`src/rtl/world_time_pkg.sv`:
```
// Shared types and constants for the multi-zone world clock converter.
// The optional half-hour zone support is enabled with WORLD_TIME_HALF_HOUR_EN.
package world_time_pkg;

    localparam int HOURS_PER_DAY = 24;
    localparam int MINS_PER_HOUR = 60;

    typedef logic [3:0]        bcd_t;
    typedef logic signed [5:0] offset_t;

    // Two's-complement day offset: -1, 0, +1.
    typedef enum logic [1:0] {
        DAY_SAME = 2'b00,
        DAY_NEXT = 2'b01,
        DAY_PREV = 2'b11
    } day_ofs_t;

    // Digit value shown when the input time is invalid.
    localparam bcd_t BCD_BLANK = 4'hF;

    // Four zones, zone 0 in the LSBs: 0, -9, -14, -17 hours.
    localparam logic [23:0] DEFAULT_OFFSET_TABLE = {-6'sd17, -6'sd14, -6'sd9, 6'sd0};

endpackage

```
`src/rtl/world_time_multi_if.sv`:
```
// Display-path bus of the world clock: home time in, zone time out.
// With WORLD_TIME_HALF_HOUR_EN the minute input and minute digits are added.
interface world_time_multi_if #(
    parameter int ZONE_W = 3
);
    logic [6:0]        HOUR;
    logic              W_SELECT;
    logic              AUTO;
    logic              TICK;
    logic [ZONE_W-1:0] W_COUNT;
    logic [3:0]        HOUR_W10;
    logic [3:0]        HOUR_W1;
    logic [1:0]        DAY_OFS;
    logic              HOUR_ERR;
`ifdef WORLD_TIME_HALF_HOUR_EN
    logic [5:0]        MIN;
    logic [3:0]        MIN_W10;
    logic [3:0]        MIN_W1;

    modport master (
        output HOUR, W_SELECT, AUTO, TICK, MIN,
        input  W_COUNT, HOUR_W10, HOUR_W1, DAY_OFS, HOUR_ERR, MIN_W10, MIN_W1
    );
    modport slave (
        input  HOUR, W_SELECT, AUTO, TICK, MIN,
        output W_COUNT, HOUR_W10, HOUR_W1, DAY_OFS, HOUR_ERR, MIN_W10, MIN_W1
    );
`else
    modport master (
        output HOUR, W_SELECT, AUTO, TICK,
        input  W_COUNT, HOUR_W10, HOUR_W1, DAY_OFS, HOUR_ERR
    );
    modport slave (
        input  HOUR, W_SELECT, AUTO, TICK,
        output W_COUNT, HOUR_W10, HOUR_W1, DAY_OFS, HOUR_ERR
    );
`endif
endinterface

```
`src/rtl/wt_bcd_split.sv`:
```
// Combinational binary (0..59) to two-digit BCD converter.
module wt_bcd_split
    import world_time_pkg::*;
(
    input  logic [5:0] bin_i,
    output bcd_t       tens_o,
    output bcd_t       ones_o
);

    logic [5:0] base;

    // Pick the tens digit by range, then the ones digit is the remainder.
    always_comb begin
        // NOTE: every output of a combinational block gets a value on every path, otherwise a latch is inferred.
        if (bin_i >= 6'd50) begin
            tens_o = 4'd5;
            base   = 6'd50;
        end else if (bin_i >= 6'd40) begin
            tens_o = 4'd4;
            base   = 6'd40;
        end else if (bin_i >= 6'd30) begin
            tens_o = 4'd3;
            base   = 6'd30;
        end else if (bin_i >= 6'd20) begin
            tens_o = 4'd2;
            base   = 6'd20;
        end else if (bin_i >= 6'd10) begin
            tens_o = 4'd1;
            base   = 6'd10;
        end else begin
            tens_o = 4'd0;
            base   = 6'd0;
        end
        ones_o = 4'(bin_i - base);
    end

endmodule

```
`src/rtl/world_time_multi.sv`:
```
// Multi-zone world clock converter: selects a zone (button or auto-scroll),
// adds its hour offset to the home hour and registers BCD digits plus a day offset.
// Optional half-hour zones and minute digits: define WORLD_TIME_HALF_HOUR_EN.
module world_time_multi
    import world_time_pkg::*;
#(
    parameter int                   N_ZONES      = 4,
    parameter int                   ZONE_W       = 3,
    parameter logic [6*N_ZONES-1:0] OFFSET_TABLE = DEFAULT_OFFSET_TABLE,
`ifdef WORLD_TIME_HALF_HOUR_EN
    parameter logic [N_ZONES-1:0]   HALF_MASK    = '0,
`endif
    parameter int                   SCROLL_TICKS = 5
) (
    input  logic              CLK,
    input  logic              RESET,
    world_time_multi_if.slave bus
);

    localparam logic [ZONE_W-1:0]  ZONE_LAST   = ZONE_W'(N_ZONES - 1);
    localparam logic [7:0]         SCROLL_LAST = 8'(SCROLL_TICKS - 1);
    localparam logic signed [7:0]  DAY_HOURS   = 8'(HOURS_PER_DAY);

    logic              sel_q;
    logic [7:0]        scroll_q, scroll_d;
    logic [ZONE_W-1:0] w_count_q, w_count_d;
    bcd_t              hour_w10_q, hour_w10_d;
    bcd_t              hour_w1_q, hour_w1_d;
    day_ofs_t          day_ofs_q, day_ofs_d;
    logic              hour_err_q, hour_err_d;

    logic              press;
    logic              roll;
    offset_t           off;
    logic              carry;
    logic signed [7:0] hour_s, ofs_s, carry_s, sum;
    logic [5:0]        hour_bin;
    bcd_t              hour_tens, hour_ones;

`ifdef WORLD_TIME_HALF_HOUR_EN
    bcd_t              min_w10_q, min_w10_d;
    bcd_t              min_w1_q, min_w1_d;
    logic              half;
    logic [6:0]        min_sum;
    logic [5:0]        min_bin;
    bcd_t              min_tens, min_ones;
`endif

    // One pulse per rising edge of the button; a scroll roll-over on the last tick.
    assign press = bus.W_SELECT & ~sel_q;
    assign roll  = bus.AUTO & bus.TICK & (scroll_q == SCROLL_LAST);

    // Zone index and scroll counter next state; press and roll together advance once.
    always_comb begin
        w_count_d = w_count_q;
        if (press || roll) begin
            w_count_d = (w_count_q == ZONE_LAST) ? '0 : w_count_q + 1'b1;
        end
        if (!bus.AUTO || press || roll) begin
            scroll_d = '0;
        end else if (bus.TICK) begin
            scroll_d = scroll_q + 8'd1;
        end else begin
            scroll_d = scroll_q;
        end
    end

`ifdef WORLD_TIME_HALF_HOUR_EN
    // Minute path: optional +30 min, carrying into the hour before the day wrap.
    always_comb begin
        half = 1'b0;
        for (int z = 0; z < N_ZONES; z++) begin
            if (w_count_q == ZONE_W'(z)) half = HALF_MASK[z];
        end
        min_sum = {1'b0, bus.MIN} + (half ? 7'd30 : 7'd0);
        if (min_sum >= 7'(MINS_PER_HOUR)) begin
            min_bin = 6'(min_sum - 7'(MINS_PER_HOUR));
            carry   = 1'b1;
        end else begin
            min_bin = 6'(min_sum);
            carry   = 1'b0;
        end
    end

    wt_bcd_split u_min_bcd (
        .bin_i  (min_bin),
        .tens_o (min_tens),
        .ones_o (min_ones)
    );
`else
    assign carry = 1'b0;
`endif

    // Hour path: signed sum of home hour and zone offset, wrapped into one day.
    always_comb begin
        off = '0;
        for (int z = 0; z < N_ZONES; z++) begin
            if (w_count_q == ZONE_W'(z)) off = offset_t'(OFFSET_TABLE[6*z +: 6]);
        end
        hour_s  = {1'b0, bus.HOUR};
        ofs_s   = {{2{off[5]}}, off};
        carry_s = {7'd0, carry};
        sum     = hour_s + ofs_s + carry_s;
        if (sum < 8'sd0) begin
            hour_bin  = 6'(sum + DAY_HOURS);
            day_ofs_d = DAY_PREV;
        end else if (sum >= DAY_HOURS) begin
            hour_bin  = 6'(sum - DAY_HOURS);
            day_ofs_d = DAY_NEXT;
        end else begin
            hour_bin  = 6'(sum);
            day_ofs_d = DAY_SAME;
        end

        hour_err_d = (bus.HOUR >= 7'(HOURS_PER_DAY));
`ifdef WORLD_TIME_HALF_HOUR_EN
        hour_err_d = hour_err_d | (bus.MIN >= 6'(MINS_PER_HOUR));
        min_w10_d  = min_tens;
        min_w1_d   = min_ones;
`endif
        hour_w10_d = hour_tens;
        hour_w1_d  = hour_ones;
        if (hour_err_d) begin
            hour_w10_d = BCD_BLANK;
            hour_w1_d  = BCD_BLANK;
            day_ofs_d  = DAY_SAME;
`ifdef WORLD_TIME_HALF_HOUR_EN
            min_w10_d  = BCD_BLANK;
            min_w1_d   = BCD_BLANK;
`endif
        end
    end

    wt_bcd_split u_hour_bcd (
        .bin_i  (hour_bin),
        .tens_o (hour_tens),
        .ones_o (hour_ones)
    );

    // State and output registers; reset wins over press and tick.
    always_ff @(posedge CLK) begin
        // NOTE: reset is sampled on the clock edge only, so it is tested inside the clocked block, not in the sensitivity list.
        if (RESET) begin
            sel_q      <= 1'b0;
            scroll_q   <= '0;
            w_count_q  <= '0;
            hour_w10_q <= '0;
            hour_w1_q  <= '0;
            day_ofs_q  <= DAY_SAME;
            hour_err_q <= 1'b0;
`ifdef WORLD_TIME_HALF_HOUR_EN
            min_w10_q  <= '0;
            min_w1_q   <= '0;
`endif
        end else begin
            // NOTE: clocked state uses non-blocking assignment so every register samples pre-edge values.
            sel_q      <= bus.W_SELECT;
            scroll_q   <= scroll_d;
            w_count_q  <= w_count_d;
            hour_w10_q <= hour_w10_d;
            hour_w1_q  <= hour_w1_d;
            day_ofs_q  <= day_ofs_d;
            hour_err_q <= hour_err_d;
`ifdef WORLD_TIME_HALF_HOUR_EN
            min_w10_q  <= min_w10_d;
            min_w1_q   <= min_w1_d;
`endif
        end
    end

    assign bus.W_COUNT  = w_count_q;
    assign bus.HOUR_W10 = hour_w10_q;
    assign bus.HOUR_W1  = hour_w1_q;
    assign bus.DAY_OFS  = day_ofs_q;
    assign bus.HOUR_ERR = hour_err_q;
`ifdef WORLD_TIME_HALF_HOUR_EN
    assign bus.MIN_W10  = min_w10_q;
    assign bus.MIN_W1   = min_w1_q;
`endif

endmodule

```
`src/flat_wrapper.sv`:
```
// flat-port wrapper written by rule: the top's interface ports become plain ports
module world_time_multi_flat import world_time_pkg::*;
#(
    parameter int                   N_ZONES      = 4,
    parameter int                   ZONE_W       = 3,
    parameter logic [6*N_ZONES-1:0] OFFSET_TABLE = DEFAULT_OFFSET_TABLE,

    parameter int                   SCROLL_TICKS = 5
)
  (CLK, RESET, bus_HOUR, bus_W_SELECT, bus_AUTO, bus_TICK, bus_W_COUNT, bus_HOUR_W10, bus_HOUR_W1, bus_DAY_OFS, bus_HOUR_ERR);
  world_time_multi_if #(.ZONE_W(ZONE_W)) bus_i ();
  input  logic CLK;
  input  logic RESET;
  input wire logic [$bits(bus_i.HOUR)-1:0] bus_HOUR;
  input wire logic [$bits(bus_i.W_SELECT)-1:0] bus_W_SELECT;
  input wire logic [$bits(bus_i.AUTO)-1:0] bus_AUTO;
  input wire logic [$bits(bus_i.TICK)-1:0] bus_TICK;
  output wire logic [$bits(bus_i.W_COUNT)-1:0] bus_W_COUNT;
  output wire logic [$bits(bus_i.HOUR_W10)-1:0] bus_HOUR_W10;
  output wire logic [$bits(bus_i.HOUR_W1)-1:0] bus_HOUR_W1;
  output wire logic [$bits(bus_i.DAY_OFS)-1:0] bus_DAY_OFS;
  output wire logic [$bits(bus_i.HOUR_ERR)-1:0] bus_HOUR_ERR;
  assign bus_i.HOUR = bus_HOUR;
  assign bus_i.W_SELECT = bus_W_SELECT;
  assign bus_i.AUTO = bus_AUTO;
  assign bus_i.TICK = bus_TICK;
  assign bus_W_COUNT = bus_i.W_COUNT;
  assign bus_HOUR_W10 = bus_i.HOUR_W10;
  assign bus_HOUR_W1 = bus_i.HOUR_W1;
  assign bus_DAY_OFS = bus_i.DAY_OFS;
  assign bus_HOUR_ERR = bus_i.HOUR_ERR;
  world_time_multi #(.N_ZONES(N_ZONES), .ZONE_W(ZONE_W), .OFFSET_TABLE(OFFSET_TABLE), .SCROLL_TICKS(SCROLL_TICKS)) u_core (.CLK(CLK), .RESET(RESET), .bus(bus_i));
endmodule
```
`config.mk`:
```
export PLATFORM = ihp-sg13g2
export DESIGN_NAME = world_time_multi_flat
export DESIGN_NICKNAME = d
export VERILOG_FILES = /design/src/rtl/world_time_pkg.sv /design/src/rtl/world_time_multi_if.sv /design/src/rtl/wt_bcd_split.sv /design/src/rtl/world_time_multi.sv /design/src/flat_wrapper.sv
export SDC_FILE = /design/constraint.sdc
export NUM_CORES = 1
export LEC_CHECK = 0
export ABC_AREA = 1
export CORE_AREA = 18 18 83 86
export DETAILED_ROUTE_END_ITERATION = 7
export DIE_AREA = 0 0 101 104
export DONT_BUFFER_PORTS = 1
export MAX_ROUTING_LAYER = Metal4
export PLACE_DENSITY = 0.78
export SLEW_MARGIN = 40
export SYNTH_ARGS = -nofsm -noshare
export SYNTH_HDL_FRONTEND = slang
export SYNTH_HIERARCHICAL = 1
export SYNTH_SLANG_ARGS = --single-unit
export TNS_END_PERCENT = 5
```
`constraint.sdc`:
```
create_clock -name CLK -period 2.65 [get_ports CLK]
set_input_delay 0.53 -clock CLK [delete_from_list [all_inputs] [get_ports CLK]]
set_output_delay 0.53 -clock CLK [all_outputs]
set_load 0.03 [all_outputs]
```
==> metrics.yaml <==
outcome:
  status: "finished clean"
final_layout:
  layout-drive-gt1-share_pct: 11.68
  num_antenna_cells: 0
  final_nets: 210
  final-seq-area_um2: 1127
  postLayoutCoreUtil_pct: 64.66
  final_common_cell: "nand2_1"
  multiInputGateArea_um2: 1167
  stdcell_area_um2: 2673
  final_cell_mix: "30 x nand2_1, 23 x dfrbpq_1, 23 x tiehi, 18 x inv_1, 16 x nor2_1"
  syn2layout_area_growth_pct: 7.912
  nFillCells: 237
cts:
  cts_tree: "built"
  clk_pin_slew_ns: 0.07
  htreeDepth: 2
  cts.path.max_buffers: 2
  insertion_delay_ns: 0.20
  post_cts_resized: 0
  cts_sinks: 23
  postCtsSetupBuffers: 0
  root_buffer: "buf_2"
  numCtsBuffers: 5
  postCtsHoldBufs: 0
power:
  swShare_pct: 26.96
  p_clk_share_pct: 12.5
  cell_internal_pwr_uw: 635.8
  power.switching_uw: 234.7
  combPwrFrac_pct: 24.5
  leakagePower_uw: 0.09889
  peakVddDrop_v: 0.002751
  power.density_nw_per_um2: 325.7
  seqPwrFrac_pct: 63.1
route:
  routed_wl_um: 3464
  postRouteAntennaNets: 0
  route.vias.total: 1025
  drc: 0
  viasPerCell: 5.203
  wl_per_cell_um: 17.58
  firstDrtPassIters: 4
  drt-initial-drc-count: 46
synth:
  ys_seq_area_share_pct: 45.49
  ys_ff_latch: 23
  ys_warn_count: 5
  synthDistinctLibCells: 27
  synth_cells: 171
  synth.avg_cell_area_um2: 14.48
  netlist_area_um2: 2477
floorplanning:
  die_area_um2: 10500
  core.rowCount: 17
  ios: 26
  core_region_area_um2: 4133
  nWellTaps: 0
  die_h_um: 104
  die_x_um: 101
  initial_core_util_pct: 59.92
min_path:
  min_from: "u_core/scroll_q[6]$_SDFFE_PP0P_"
  worstHoldPathType: "flip-flop to flip-flop"
job:
  cap_violations: 0
sta:
  max_slew_margin_pct: 88.22
  finClkSkew_ns: 0.008376
  fin_tns_setup_ns: 0
  clock.fmax_ghz: 0.4258
  rsz0062_at_grt: "false"
  min_period_ns: 2.349
  final-setup-viol-count: 0
  hold_viol: 0
  fin_crit_sh_pct: 88.63
  worst_slew_pin_slew_ns: 0.2953
  slew_viol_final: 0
  drv_fanout: 0
placement:
  portBuffers: 0
  gp_congestion: 0.6395
  hpwl_um: 2909
  dpl_cell_area_um2: 2622
worst_setup_path:
  cp.required_ns: 2.73
  crit_fanout: 5
  setup.worst_path.start: "u_core/bus.W_COUNT[0]$_SDFFE_PP0P_"
  path_class: "flip-flop to flip-flop"
  start_kind: "flip-flop"
  end_kind: "flip-flop"
  r2r_start: "u_core/bus.W_COUNT[0]$_SDFFE_PP0P_"
  crit_arrival_ns: 2.43
global_route:
  track_usage_pct: 7.039
  first_global_vias: 1036
  antenna_found_initial: 0
  grt_overflow: 0
  grt_pass1_wl_um: 5731
  grt_max_degree: 9
## kinds of logic after synthesis
| group | count (synthesis) | share of synthesized area, % |
|---|---|---|
| simple gates | 89 | 30.55 |
| compound gates | 19 | 8.938 |
| buf+inv | 25 | 6.813 |
| xor+xnor | 13 | 7.619 |
| other cells | 2 | 0.5861 |
| flops | 23 | 45.49 |
## worst max-delay path, stage by stage, from the launching register on
cell      delay, ns
dfrbpq_1       0.36
nor2_1         0.12
nor2b_2        0.12
nand2_1        0.08
nand2_2        0.04
nand2_1        0.06
nand2_2        0.05
nand2_2        0.06
nand2_2        0.04
xnor2_1        0.11
nand2_2        0.06
nand3_1        0.15
nand3_1        0.08
nand2_1        0.06
nand2_1        0.04
nand2_1        0.15
inv_4          0.05
nand2_1        0.05
nand2_1        0.04
nand2_1        0.07
nand2_2        0.04
nand2_1        0.06
nand2_2        0.06
nand2_2        0.07
xor2_1         0.11
a21o_1         0.12
## flip-flops by register name, indices dropped and copies added, names as in the netlist
| signal | cells |
|---|---|
| u_core/bus.HOUR_W10 | 4 |
| u_core/sel_q | 1 |
| u_core/bus.HOUR_W1 | 4 |
| u_core/scroll_q | 8 |
| u_core/bus.DAY_OFS | 2 |
| u_core/bus.W_COUNT | 3 |
| u_core/bus.HOUR_ERR | 1 |
## layout make-up
class                           instances  area share, %
Timing Repair Buffer                    2         0.5431
Inverter                               21          5.227
Clock inverter                          1         0.2037
Sequential cell                        23          42.16
Tie cell                               24          6.517
Multi-Input combinational cell        121          43.65
Clock buffer                            5          1.697
## metal layers
metal   up-vias  wire [µm]  global-route usage, %
Metal5        -          0                      -
Metal4        0         51                      0
Metal3       16       1545                  8.011
Metal2      419       1868                  12.71
Metal1      590          -                      -
## power by group through the flow
stage	Clock, µW	Combinational [µW]	Sequential [µW]
after floorplan	0	186	554
after global placement	0	203	559
after detailed placement	0	211	559
after CTS	112	212	551
after global routing	126	238	551
final	108	213	549
## path summary, 6_finish.rpt
path / cells past startpoint / slack [ns] / end
worst min-delay path: 2 / 0.33 / u_core/scroll_q[6]$_SDFFE_PP0P_
worst max register to register: 25 / 0.30 / u_core/bus.HOUR_W1[2]$_SDFF_PP0_
worst min register to register: 2 / 0.33 / u_core/scroll_q[6]$_SDFFE_PP0P_
worst max-delay path: 25 / 0.30 / u_core/bus.HOUR_W1[2]$_SDFF_PP0_
## cell usage after synthesis
| cell type | instances | area, µm² |
|---|---|---|
| nor2_1 | 16 | 116.1 |
| a21oi_1 | 5 | 45.36 |
| nor4_1 | 1 | 10.89 |
| inv_2 | 1 | 7.258 |
| xor2_1 | 7 | 101.6 |
| nand4_1 | 1 | 10.89 |
| nor3_1 | 15 | 136.1 |
| nand3b_1 | 1 | 12.70 |
| nor2b_1 | 3 | 27.22 |
| inv_8 | 1 | 18.14 |
| buf_1 | 4 | 29.03 |
| xnor2_1 | 6 | 87.09 |
| a21oi_2 | 3 | 43.55 |
| tiehi | 1 | 7.258 |
| a21o_1 | 9 | 114.3 |
| nor2b_2 | 1 | 12.70 |
| nand2_2 | 9 | 97.98 |
| nor2_2 | 1 | 10.89 |
| inv_1 | 17 | 92.53 |
| nand3_1 | 7 | 63.50 |
| tielo | 1 | 7.258 |
| nand2b_1 | 3 | 27.22 |
| dfrbpq_1 | 23 | 1127 |
| o21ai_1 | 2 | 18.14 |
| inv_4 | 2 | 21.77 |
| and3_1 | 1 | 12.70 |
| nand2_1 | 30 | 217.7 |
## through the flow
| stage | std cells | power (µW) | hold WS [ns] | worst slack [ns] |
|---|---|---|---|---|
| 3_5_place_dp | 191 | 770.4 | 0.3062 | 0.3376 |
| 5_1_grt | 197 | 914.7 | 0.3462 | 0.07275 |
| 2_1_floorplan | 193 | 740.4 | 0.2912 | 0.5263 |
| 6_report | 197 | 870.6 | 0.3267 | 0.3014 |
| 4_1_cts | 197 | 875.0 | 0.3240 | 0.3099 |
| 3_3_place_gp | 191 | 762.1 | 0.3025 | 0.4370 |
No activity file was read; power rests on OpenSTA's default activity.
